--- config.mk ---
export PLATFORM = ihp-sg13g2
export DESIGN_NAME = seq_shift_unit
export DESIGN_NICKNAME = d
export VERILOG_FILES = /design/src/rtl/seq_shift_unit.sv
export SDC_FILE = /design/constraint.sdc
export NUM_CORES = 1
export LEC_CHECK = 0
export BUFFER_PORTS_ARGS = -buffer_cell sg13g2_buf_4
export CAP_MARGIN = 20
export CORE_ASPECT_RATIO = 0.6
export CORE_MARGIN = 25
export CORE_UTILIZATION = 30
export CTS_BUF_LIST = sg13g2_buf_8
export CTS_CLUSTER_SIZE = 7
export DETAILED_ROUTE_END_ITERATION = 7
export PLACE_DENSITY = 0.55
export SYNTH_ARGS = -nofsm -noshare
export SYNTH_HDL_FRONTEND = slang
export SYNTH_SLANG_ARGS = --single-unit
--- constraint.sdc ---
create_clock -name clk -period 1.8 [get_ports clk]
set_clock_uncertainty 0.05 [all_clocks]
set_input_delay 0.18 -clock clk [delete_from_list [all_inputs] [get_ports clk]]
set_output_delay 0.18 -clock clk [all_outputs]
set_load 0.02 [all_outputs]
--- src/rtl/seq_shift_unit.sv ---
// seq_shift_unit: multi-cycle shift/rotate unit with a start/done handshake.
// Each clock shifts the working value by up to STEP bit positions.
// Supported ops are shr, shra, shl, ror and rol. Codes 101-111 are illegal.
//
// Ports:
//   clk        rising-edge clock
//   clr        asynchronous active-high reset
//   start      request pulse; accepted only while ready=1
//   op         3'd0 shr, 3'd1 shra, 3'd2 shl, 3'd3 ror, 3'd4 rol
//   in         operand
//   num_shifts shift amount; only [SHAMT_W-1:0] is used (mod WIDTH)
//   out        registered result; held until the next accepted start
//   ready      high in IDLE
//   busy       ~ready
//   done       one-cycle pulse when out becomes valid
//   err        registered; set with done for an illegal op
//
// Parameter rules: WIDTH is a power of two and at least 8.
// SHAMT_W = log2(WIDTH). STEP is a power of two in [1, WIDTH/2].
module seq_shift_unit #(
  parameter int WIDTH   = 32,
  parameter int SHAMT_W = 5,
  parameter int STEP    = 1
) (
  input  logic             clk,
  input  logic             clr,
  input  logic             start,
  input  logic [2:0]       op,
  input  logic [WIDTH-1:0] in,
  input  logic [31:0]      num_shifts,
  output logic [WIDTH-1:0] out,
  output logic             ready,
  output logic             busy,
  output logic             done,
  output logic             err
);

  typedef enum logic [1:0] {IDLE, SHIFT, DONE} state_t;

  localparam logic [SHAMT_W-1:0] STEP_C = SHAMT_W'(STEP);

  state_t             state, state_nxt;
  logic [WIDTH-1:0]   work, work_nxt;
  logic [SHAMT_W-1:0] cnt, cnt_nxt, k, amt;
  logic [2:0]         op_q;
  logic               illegal, short_path;

  // Upper amount bits are dropped on purpose (amount is mod WIDTH).
  logic unused_hi;
  assign unused_hi = ^num_shifts[31:SHAMT_W];

  // k-bit step of the latched op.
  // Rotates use (-k mod WIDTH) for the wrap-around half.
  // k is never 0 here because SHIFT is only entered with cnt > 0.
  function automatic logic [WIDTH-1:0] step_shift(
    input logic [2:0]         o,
    input logic [WIDTH-1:0]   v,
    input logic [SHAMT_W-1:0] sh
  );
    logic [SHAMT_W-1:0] rk;
    rk = SHAMT_W'(0) - sh;
    case (o)
      3'd0:    step_shift = v >> sh;
      3'd1:    step_shift = $unsigned($signed(v) >>> sh);
      3'd2:    step_shift = v << sh;
      3'd3:    step_shift = (v >> sh) | (v << rk);
      3'd4:    step_shift = (v << sh) | (v >> rk);
      default: step_shift = v;
    endcase
  endfunction

  assign amt        = num_shifts[SHAMT_W-1:0];
  assign illegal    = (op > 3'd4);
  assign short_path = (amt == '0) || illegal;
  assign k          = (cnt < STEP_C) ? cnt : STEP_C;
  assign cnt_nxt    = cnt - k;
  assign work_nxt   = step_shift(op_q, work, k);

  always_ff @(posedge clk or posedge clr) begin
    if (clr) state <= IDLE;
    else     state <= state_nxt;
  end

  always_comb begin
    state_nxt = state;
    ready     = 1'b0;
    done      = 1'b0;
    case (state)
      IDLE: begin
        ready = 1'b1;
        if (start) state_nxt = short_path ? DONE : SHIFT;
      end
      SHIFT: if (cnt_nxt == '0) state_nxt = DONE;
      DONE: begin
        done      = 1'b1;
        state_nxt = IDLE;
      end
      default: state_nxt = IDLE;
    endcase
    busy = ~ready;
  end

  always_ff @(posedge clk or posedge clr) begin
    if (clr) begin
      out  <= '0;
      err  <= 1'b0;
      work <= '0;
      cnt  <= '0;
      op_q <= '0;
    end else begin
      case (state)
        IDLE: if (start) begin
          op_q <= op;
          work <= in;
          cnt  <= amt;
          err  <= illegal;
          if (short_path) out <= in;
        end
        SHIFT: begin
          work <= work_nxt;
          cnt  <= cnt_nxt;
          if (cnt_nxt == '0) out <= work_nxt;
        end
        default: ;
      endcase
    end
  end

endmodule

# After elaboration in Yosys (flattened, before gate mapping)
# Cells that the tools add are included.
# totals
elab_cells	53
input_bits	70
ff_bits	75
# op_classes
muxes	16
n_eq_ne	9
reduce_logical	10
shift	5
bitwise_logic	3
order_cmp	2
n_addsub	2
# ops
cell	count
32-bit one-hot mux with 5 select lines	1
32-bit two-way mux	4
32-bit one-hot mux with 2 select lines	2
32-bit OR	2
32-bit by 5-bit left shift with 32-bit output	2
32-bit by 5-bit right shift with 32-bit output	2
32-bit by 5-bit >>> shifter with 32-bit output	1
5-bit zero test	2
5-bit two-way mux	2
5-bit one-hot mux with 2 select lines	1
3-bit by 2-bit == test with 1-bit output, second input constant	2
2-bit two-way mux	3
2-bit inequality test, second input constant	3
2-bit AND reduction	3
5-bit by 1-bit < comparator with 1-bit output, second input constant	1
1-bit by 5-bit subtractor with 5-bit output, first input constant	1
5-bit subtractor	1
2-bit one-hot mux with 2 select lines	1
4-bit AND reduction	1
3-bit by 1-bit == test with 1-bit output, second input constant	1
3-bit == test, second input constant	1
3-bit > comparator, second input constant	1
3-bit zero test	1
2-bit by 1-bit == test with 1-bit output, second input constant	1
other kinds (6)	7

# Logic depth before layout (Yosys ltp)
# Gate-level depths: netlist (run 1).
# logic_depth
ltp_word	8
depth_mapped	11

# Worst setup path after synthesis (run 1)
# Ideal clock, no wire load.
# synth_timing
path_kind	register -> register
startpoint	reg cnt[2]
endpoint	reg out[10]
slack_ps	465
stages_incl_launch_ff	12
arrival_time_ps	1163
path_buffers	5
synth_period_minus_slack_ps	1335
setup_ps	122
path_cell_list	dfrbpq_1 > buf_16 > or3_1 > buf_4 > nor2_2 > a22oi_1 > buf_4 > or2_1 > buf_8 > inv_16 > buf_16 > mux2_1
# synth_between
elab_chain_cells	8
# synth_lines
item	line_no	rtl
start, declared	44	logic [SHAMT_W-1:0] cnt, cnt_nxt, k, amt;
start signal, assigned	115	cnt <= amt;
start signal, assigned	121	cnt <= cnt_nxt;
5-bit by 1-bit < comparator with 1-bit output	75	assign k = (cnt < STEP_C) ? cnt : STEP_C;
5-bit two-way mux	75	
1-bit by 5-bit subtractor with 5-bit output	61	rk = SHAMT_W'(0) - sh;
32-bit by 5-bit right shift with 32-bit output / 32-bit by 5-bit left shift with 32-bit output (equally long branches)	67, 66	
32-bit OR (on tied branches)	67, 66	
32-bit one-hot mux with 5 select lines	62	case (o)
32-bit two-way mux	122	if (cnt_nxt == '0) out <= work_nxt;
32-bit one-hot mux with 2 select lines	111	case (state)
end signal, assigned	117	if (short_path) out <= in;
end signal, assigned	122	
end, declared	31	output logic [WIDTH-1:0] out,
# Several ways; a longest one is shown, not always the timed one. The select of a mux whose other input is x is not followed.
# A chain may end at the register's enable or synchronous reset.

# Worst setup path after layout (run 1)
# layout_timing
startpoint	reg cnt[2]
endpoint	reg work[27]
# layout_between
elab_chain_cells	7
# layout_lines
item	line_no	rtl
5-bit by 1-bit < comparator with 1-bit output	75	
5-bit two-way mux *	75	
1-bit by 5-bit subtractor with 5-bit output	61	
32-bit by 5-bit right shift with 32-bit output / 32-bit by 5-bit left shift with 32-bit output (equally long branches)	67, 66	
32-bit OR (on tied branches)	67, 66	
32-bit one-hot mux with 5 select lines *	62	
32-bit one-hot mux with 2 select lines *	111	
end signal, assigned	114	work <= in;
end signal, assigned	120	work <= work_nxt;
end, declared	43	logic [WIDTH-1:0] work, work_nxt;
# Mark *: on every way between the ends. The rest lies on a longest branch, timed or not.

==> summary.md, run 1 <==
| Metric | Value |
|---|---|
| Status | finished with violations |
| Failing checks | fanout limit |
| Initial Utilization | 0.310 |
| # Taps | 0 |
| Total CTS buffers | 17 |
| Max-fanout violation count | 1 |
| Pint | 5.96 mW |
| Area delta synth->final | 18.9% |
| Dpl hpwl | between 10000 and 15000 um |
| Die Area | roughly 45000 um^2 |
| #FFs+latches synth | 75 |
| Nets | roughly 630 |
| Worst skew pair latency | 230 ps |
| Initial antenna violation count | 0 |
| Relative slew slack | 0.797 |
| CP startpoint kind | flip-flop |
| Num ports | between 100 and 150 |
| Ant diodes | 0 |
| Mapped Nets | between 500 and 600 |
| PnR worst setup slack | 115 ps |
| Dpl ws | 157 ps |
| Gr usage total | 0.0531 |
| GPL Wtd Cong | 0.511 |
| Pwr dens | just under 1000 nW/um^2 |
| End of the worst register-to-register path | work[27]$_DFFE_PP0P_ |
| Worst reg-to-reg path cell count | 7 |
| Final Hold Viols | 0 |
| Synthesized area per cell | about 18 um^2 |
| Slew @ Worst Pin | 509 ps |
| Root Buffer Master | buf_8 |
| Die Wd | 258 um |
| Fmax | ~0.6 GHz |
| Synth unique cells | 31 |
| Critical path class | reg2reg |
| CTS Sinks | 75 |
| Worst-path clk slew | ~30 ps |
| Gate power share | 0.432 |
| Sw Share | 0.334 |
| Core outline area | 25100 um^2 |
| Max IR drop VDD | roughly 0.013 V |
| Seq/Total Area, Yosys | 0.472 |
| Finished Core Util | 0.369 |
| WP data required | ~1900 ps |
| # Post-CTS Setup Buffers | 0 |
| Total gr overflow | 0 |
| Die Height | 175 um |
| CTS H-tree depth | 4 |
| P_sw | between 2 and 3 mW |
| R2R Setup Slk | between 100 and 150 ps |
| DR vias/cell | about 6.6 |
| Pin count of the biggest net entering global routing | 17 |
| # fillers | about 1600 |
| First-iteration detailed-routing DRC count | 233 |
| Vias | 3703 |
| Post-layout min period | ~1700 ps |
| Crit path max fanout | 8 |
| Worst Setup SP | cnt[2]$_DFFE_PP0P_ |
| Final setup viols | 0 |
| Number of port buffers | between 70 and 80 |
| Resized cells post-CTS | 0 |
| Fin. max-slew vios | 0 |
| Worst Path Arrival | between 1500 and 2000 ps |
| Post-synthesis cell area | around 7800 um^2 |
| Routed length per instance | about 32 um |
| Drt pass-1 iters | 4 |
| Worst r2r src | cnt[2]$_DFFE_PP0P_ |
| Vias in the first global route | between 4000 and 5000 |
| Period utilization | 0.936 |
| CTS tree | built |
| HP Class | in2reg |
| Max Cap Viol | 0 |
| Routed WL | 17700 um |
| Pleak | 1050 nW |
| HP Start | op[0] |
| Critical Path End Type | flip-flop |
| Synth warn | 1 |
| Cts hold-fix bufs | 0 |
| Clock power share | 0.130 |
| Sum of negative setup slack | 0 ps |
| Syn Inst Count | about 440 |
| CP endpoint | work[27]$_DFFE_PP0P_ |
| Share of cells above drive strength 1 | 0.208 |
| Hold WS | approximately 98 ps |
| Routed Antenna Nets | 0 |
| Seq pwr share | 0.438 |
| RSZ-0062 raised after global routing | no |
| DRC errors left | 0 |
| Rows | 32 |
| CTS Buffer Depth | 2 |
| First-pass GRT wire length | around 27000 um |
## state kept, by name, summed over array words and instances, names as in the netlist
signal,count
work,32
cnt,5
err,1
op_q,3
out,32
state,2
## routing by layer
layer   part of all wire  global-route usage  routed length, um
Metal2              0.50               0.121               8770
Metal3              0.48              0.0937               8560
Metal4             0.019                   0                333
Metal5                 0                   0                  0
## synth_stat cells, drive strengths merged
cell type	instances	area, um^2
a21o	8	102
a21oi	32	290
a221oi	10	145
a22oi	82	890
and2	7	63.5
buf	41	579
dfrbpq	75	3670
inv	36	225
mux2	50	922
nand2	13	94.3
nand2b	9	81.6
nand3	5	45.4
nand3b	2	25.4
nand4	1	10.9
nor2	9	72.6
nor2b	11	99.8
nor3	3	34.5
nor4	1	10.9
o21ai	39	354
or2	2	18.1
or3	1	12.7
or4	1	14.5
xor2	1	14.5
## power by group through the flow
stage	clock, mW	combinational, mW	sequential, mW
6_report	1.17	3.87	3.92
5_1_grt	1.25	4.27	4.01
4_1_cts	1.19	3.89	3.93
3_5_place_dp	0	3.87	3.94
3_3_place_gp	0	3.82	3.92
2_1_floorplan	0	2.76	3.97
## critical path, stage by stage, from the launching register on
cell	delay [ps]
dfrbpq_1	240
or3_1	260
o21ai_1	150
buf_1	190
buf_1	230
a22oi_1	140
a221oi_1	190
a21o_1	120
## cell type report
type	instances	area, um^2	share of cell area
clock buffer	17	401	0.0433
clock inverter	5	27.2	0.00294
inverter	36	225	0.0243
multi-input combinational	287	3300	0.357
sequential	75	3670	0.397
timing repair buffer	138	1620	0.175
## how the worst min path moves through the flow
stage,endpoint,cells after the start
final,op_q[0]$_DFFE_PP0P_,2
after global routing,op_q[0]$_DFFE_PP0P_,2
after CTS,op_q[0]$_DFFE_PP0P_,2
after detailed placement,out[12]$_DFFE_PP0P_,2
after global placement,err$_DFFE_PP0P_,2
after floorplan,work[1]$_DFFE_PP0P_,2
## per-stage QoR
stage,cell area [um^2],instances,power [mW]
6_report,9260,558,8.95
5_1_grt,9260,558,9.53
4_1_cts,9260,558,9.01
3_5_place_dp,8830,536,7.81
3_3_place_gp,8830,536,7.74
2_1_floorplan,7780,439,6.73
## kinds of logic (layout without fill, tap and decap cells)
logic type	Yosys count	in the layout	synth area share
xor gates and xnor gates	1	1	0.00187
DFF	75	75	0.472
muxes	50	50	0.118
buffers and inverters	77	196	0.103
and+or+nand+nor	65	65	0.0751
AOI/OAI and AO/OA	171	171	0.229
## layout by cell type (no fill, tap or decap), drive strengths merged
master,instances
buf,155
a22oi,82
dfrbpq,75
mux2,50
inv,41
o21ai,39
a21oi,32
nand2,13
nor2b,11
a221oi,10
nand2b,9
nor2,9
a21o,8
and2,7
nand3,5
nor3,3
or2,2
nand3b,2
or3,1
or4,1
xor2,1
nor4,1
nand4,1
No activity file was read; power rests on OpenSTA's default activity.
==> run 2, diff against run 1 <==
- GPL_TIMING_DRIVEN: not set -> 0
==> run 2 against run 1 <==
The run still ends with fanout limit unresolved. Setup slack improved by 13 ps. Die area is the same. Flip-flop and latch count is the same. Register-to-register slack about the same. Critical path type unchanged. Critical endpoint is now out[9]$_DFFE_PP0P_. Largest power group is now combinational logic.
==> summary.md, run 2 (synthesis gave the netlist of run 1 again) <==
| Metric | Value |
|---|---|
| Total CTS buffers | 17 (unchanged) |
| Initial antenna violation count | 0 (unchanged) |
| Routed WL | 20300 um (+15%) |
| Initial Utilization | 0.310 (unchanged) |
| # Taps | 0 (unchanged) |
| R2R Setup Slk | 130 ps (about the same) |
| Pleak | 1030 nW (-1.6%) |
| Area delta synth->final | 24.0% |
| CTS Buffer Depth | 2 (unchanged) |
| GPL Wtd Cong | 0.511 (about the same) |
| Die Wd | 258 um (unchanged) |
| Worst Setup SP | cnt[2]$_DFFE_PP0P_ |
| Commonest non-fill, non-tap cells in the layout | buf_4 (88), a22oi_1 (82), dfrbpq_1 (75) |
| Max Cap Viol | 0 (unchanged) |
| Fin cells | 578 (+3.6%) |
| Fmax | 0.598 GHz (+0.76%) |
| Worst Path Arrival | 1740 ps (about the same) |
| Slew @ Worst Pin | 319 ps (-190 ps) |
| Vias | 3910 (+5.6%) |
| DR vias/cell | 6.76 (+1.9%) |
| Post-layout min period | 1670 ps (-12.7 ps) |
| Period utilization | 0.929 (-0.00703) |
| Placed Area | 9190 um^2 (+4.1%) |
| First-pass GRT wire length | 30900 um (+13%) |
| Final setup viols | 0 (unchanged) |
| Vias in the first global route | 4197 (+4.7%) |
| Worst skew pair latency | 230 ps (about the same) |
| First-iteration detailed-routing DRC count | 250 (+7.3%) |
| CTS tree | built |
| Final Hold Viols | 0 (unchanged) |
| Drt pass-1 iters | 4 (unchanged) |
| Routed Antenna Nets | 0 (unchanged) |
| CTS H-tree depth | 4 (unchanged) |
| CTS Sinks | 75 (unchanged) |
| Root Buffer Master | buf_8 |
| Num ports | 106 (unchanged) |
| WP data required | 1860 ps (about the same) |
| Share of cells above drive strength 1 | 0.239 (+0.0309) |
| RSZ-0062 raised after global routing | no |
| Relative slew slack | 0.873 (+0.0758) |
| # fillers | 1592 (-0.69%) |
| Critical Path End Type | flip-flop |
| Gr usage total | 0.0611 (+0.00800) |
| Fin. max-slew vios | 0 (unchanged) |
| WL Metal2 | 9610 um (+9.7%) |
| HP Class | in2reg |
| Placed Cells | 556 (+3.7%) |
| Max IR drop VDD | 0.0150 V (+16%) |
| HP Start | op[1] |
| Status | finished with violations |
| Ant diodes | 0 (unchanged) |
| CP startpoint kind | flip-flop |
| Number of port buffers | 77 (-1.3%) |
| Core outline area | 25100 um^2 (unchanged) |
| Failing checks | fanout limit |
| Final Cell Area | 9650 um^2 (+4.3%) |
| Crit path max fanout | 8 (unchanged) |
| Dpl hpwl | 16300 um (+17%) |
| Die Height | 175 um (unchanged) |
| Metal4 wire len | 567 um (+70%) |
| Routed length per instance | 35.1 um (+11%) |
| Critical path class | reg2reg |
| Commonest non-fill, non-tap cell in the layout | buf_4 |
| Rows | 32 (unchanged) |
| Pin count of the biggest net entering global routing | 17 (unchanged) |
| Worst r2r src | cnt[2]$_DFFE_PP0P_ |
| Total gr overflow | 0 (unchanged) |
| Worst-path clk slew | 30 ps (about the same) |
| Max-fanout violation count | 1 (unchanged) |
| Routed wl Metal3 | 10100 um (+18%) |
| Largest regs | out x32, work x32, cnt x5 |
| Nets | 645 (+3.2%) |
| Die Area | 45100 um^2 (unchanged) |
| Pwr dens | 985 nW/um^2 (+1.9%) |
| DRC errors left | 0 (unchanged) |
| Hold WS | 97.6 ps (-0.00750 ps) |
run 2: worst paths after layout:
path	end	depth (start not counted)
setup / recovery	out[9]$_DFFE_PP0P_	12
hold / removal	op_q[1]$_DFFE_PP0P_	2
min in group asynchronous	work[20]$_DFFE_PP0P_	3
setup reg to reg	out[9]$_DFFE_PP0P_	12
max in group asynchronous	out[15]$_DFFE_PP0P_	5
hold reg to reg	out[2]$_DFFE_PP0P_	2
run 2: timing repair:
action	in CTS	in global routing
hold buffers	0	0
setup buffers	0	0
resized for setup	5	5
setup endpoints to repair	9	38
run 2: metrics by stage:
step / TNS, ps / power (mW) / utilization / setup WS (ps)
2_1_floorplan: 0 / 6.73 / - / 57.7
3_3_place_gp: -42570 / 8.06 / 0.355 / -604
3_5_place_dp: -2560 / 8.33 / 0.366 / -355
4_1_cts: 0 / 9.53 / 0.384 / 38.8
5_1_grt: 0 / 10.1 / 0.385 / 12.1
6_report: 0 / 9.51 / 0.385 / 127
run 2: layer usage:
metal	GRT usage	share of wire
Metal2	0.134	0.47
Metal3	0.111	0.50
Metal4	0.000575	0.028
Metal5	0	0.0020
run 2: layout make-up:
cell class                      count  area [um^2]  share of cell area
Sequential cell                    75         3670               0.381
Clock buffer                       17          401              0.0415
Multi-Input combinational cell    287         3300               0.342
Clock inverter                      5         27.2             0.00282
Inverter                           36          225              0.0233
Timing Repair Buffer              117         1440               0.149
Buffer                             41          579              0.0600
run 2: worst max-delay path: stages (launching register included):
cell and delay, ps:
dfrbpq_1 200, buf_16 90, or3_1 150, buf_4 90, nor2_2 60, a22oi_1 70, buf_4 110, or2_1 120
buf_8 100, inv_16 30, buf_16 60, buf_1 200, mux2_1 210
run 2: power by group:
part	switching (mW)	internal (mW)	total, mW
logic	2.32	2.14	4.46
clock network	0.476	0.695	1.17
registers	0.419	3.45	3.87
total	3.22	6.29	9.51
==> run 3, diff against run 2 <==
- CORE_ASPECT_RATIO: 0.6 -> 0.75
==> run 3 against run 2 <==
The run still ends with fanout limit unresolved. Clock power about the same. Fmax fell by 1.8%. Global-route usage decreased by 0.22 points. First-iteration DRC count fell by 7.6%. Count of clock-buffer cells in the layout stayed put. Power decreased by 0.57%. Non-clock buffer count did not move. Critical path type unchanged. Largest power group unchanged. Highest routed layer unchanged.
==> summary.md, run 3 (synthesis gave the netlist of run 1 again) <==
| Metric | Value |
|---|---|
| Status | finished with violations |
| Failing checks | fanout limit |
| CTS tree | built |
| Fmax | 0.587 GHz (-1.8%) |
| Total gr overflow | 0 (unchanged) |
| # Post-CTS Setup Buffers | 0 (unchanged) |
| # Taps | 0 (unchanged) |
| DRC errors left | 0 (unchanged) |
| First-pass GRT wire length | 29400 um (-4.7%) |
| Crit path max fanout | 8 (unchanged) |
| Gr usage total | 0.0589 (-0.00223) |
| Final setup viols | 0 (unchanged) |
| DR vias/cell | 6.63 (-2.0%) |
| Largest regs | out x32, work x32, cnt x5 |
| R2R Setup Slk | 100 ps (-30 ps) |
| Fin. max-slew vios | 0 (unchanged) |
| Worst r2r src | cnt[2]$_DFFE_PP0P_ |
| Vias | 3831 (-2.0%) |
| Dpl hpwl | 15600 um (-4.2%) |
| Share of cells above drive strength 1 | 0.237 (-0.00173) |
| Critical path class | reg2reg |
| Total CTS buffers | 17 (unchanged) |
| Pin count of the biggest net entering global routing | 17 (unchanged) |
| CTS Sinks | 75 (unchanged) |
| Nets | 645 (unchanged) |
| CTS H-tree depth | 4 (unchanged) |
| First-iteration detailed-routing DRC count | 231 (-7.6%) |
| Routed Antenna Nets | 0 (unchanged) |
| Root Buffer Master | buf_8 |
| Routed length per instance | 33.7 um (-3.9%) |
| Max-fanout violation count | 1 (unchanged) |
| Core outline area | 25200 um^2 (+0.52%) |
| Worst skew pair latency | 230 ps (about the same) |
| Routed WL | 19500 um (-3.9%) |
| Sum of negative setup slack | 0 ps (unchanged) |
| Initial antenna violation count | 0 (unchanged) |
| Final Hold Viols | 0 (unchanged) |
| Worst Setup SP | cnt[2]$_DFFE_PP0P_ |
| Final Cell Area | 9650 um^2 (about the same) |
| Die Height | 189 um (+8.4%) |
| Max Cap Viol | 0 (unchanged) |
| Ant diodes | 0 (unchanged) |
| Cts hold-fix bufs | 0 (unchanged) |
| Pwr dens | 979 nW/um^2 (-0.61%) |
| Die Wd | 236 um (-8.5%) |
| Worst-path clk slew | 30 ps (about the same) |
| WP data required | 1860 ps (about the same) |
| CTS Buffer Depth | 2 (unchanged) |
| Worst Path Arrival | 1760 ps (+20 ps) |
| Number of port buffers | 77 (unchanged) |
| Drt pass-1 iters | 4 (unchanged) |
| HP Class | in2reg |
| Relative slew slack | 0.855 (-0.0183) |
| Commonest non-fill, non-tap cells in the layout | buf_4 (89), a22oi_1 (82), dfrbpq_1 (75) |
| Post-layout min period | 1700 ps (+30.3 ps) |
| Max IR drop VDD | 0.0275 V (+82%) |
| Pleak | 1040 nW (+0.66%) |
| Commonest non-fill, non-tap cell in the layout | buf_4 |
| Slew @ Worst Pin | 365 ps (+45.9 ps) |
| CP startpoint kind | flip-flop |
| Critical Path End Type | flip-flop |
| Initial Utilization | 0.309 (-0.00161) |
| Die Area | 44700 um^2 (-0.80%) |
| Area delta synth->final | 24.1% (about the same) |
| RSZ-0062 raised after global routing | no |
| End of the worst register-to-register path | out[4]$_DFFE_PP0P_ |
| GPL Wtd Cong | 0.500 (-2.3%) |
| Period utilization | 0.946 (+0.0168) |
| Num ports | 106 (unchanged) |
| Rows | 36 (+13%) |
| Placed Area | 9190 um^2 (unchanged) |
| CP endpoint | out[4]$_DFFE_PP0P_ |
| Worst reg-to-reg path cell count | 13 (+1) |
| Vias in the first global route | 4156 (-0.98%) |
-- run 3: how the worst min path moves through the flow --
| stage | cells after the start | from | to | slack [ps] |
|---|---|---|---|---|
| 3_3_place_gp | 2 | err$_DFFE_PP0P_ | err$_DFFE_PP0P_ | 230 |
| 6_report | 2 | op[1] | op_q[1]$_DFFE_PP0P_ | 100 |
| 2_1_floorplan | 2 | work[1]$_DFFE_PP0P_ | work[1]$_DFFE_PP0P_ | 230 |
| 5_1_grt | 2 | op[1] | op_q[1]$_DFFE_PP0P_ | 80 |
| 3_5_place_dp | 2 | err$_DFFE_PP0P_ | err$_DFFE_PP0P_ | 240 |
| 4_1_cts | 2 | op[1] | op_q[1]$_DFFE_PP0P_ | 80 |
-- run 3: repair_timing --
action                     CTS  global route
gates resized for setup      6             4
setup endpoints to repair   20            23
pin swaps                    0             0
cloned                       0             0
-- run 3: layout make-up --
cell class	count	area, um^2
multi-input cells	287	3300
inverters	36	225
repair buffers	117	1440
clock buffers	17	401
fillers	1614	15600
clock inverters	5	27.2
plain buffers	41	579
flip-flops and latches	75	3670
-- run 3: through the flow --
stage	power, mW	utilization	worst slack, ps	instances	hold WS [ps]
floorplan	6.73	-	57.7	439	230
global placement	8.03	0.353	-627	516	226
detailed placement	8.27	0.364	-388	556	237
CTS	9.49	0.382	21.5	578	84.5
global route	10.0	0.383	9.46	578	77.7
finish	9.46	0.383	97.1	578	101
-- run 3: metal layers --
| layer | vias to the layer above | track usage | routed length, um |
|---|---|---|---|
| Metal5 | - | 0 | 40 |
| Metal3 | 82 | 0.106 | 9760 |
| Metal1 | 1947 | - | - |
| Metal2 | 1800 | 0.132 | 9260 |
| Metal4 | 2 | 0 | 452 |
-- run 3: power by group --
part           total [mW]  internal (mW)  switching [mW]
Clock                1.17          0.695           0.471
Combinational        4.42           2.14            2.28
Sequential           3.87           3.45           0.414
-- run 3: critical path, stage by stage (launching register included) --
cell      delay (ps)
dfrbpq_1         200
buf_16            90
or3_1            150
buf_4             90
nor2_2            60
a22oi_1          110
buf_4            130
or2_1            120
buf_8            100
inv_16            30
buf_8             90
buf_16            80
buf_4            130
mux2_1           170
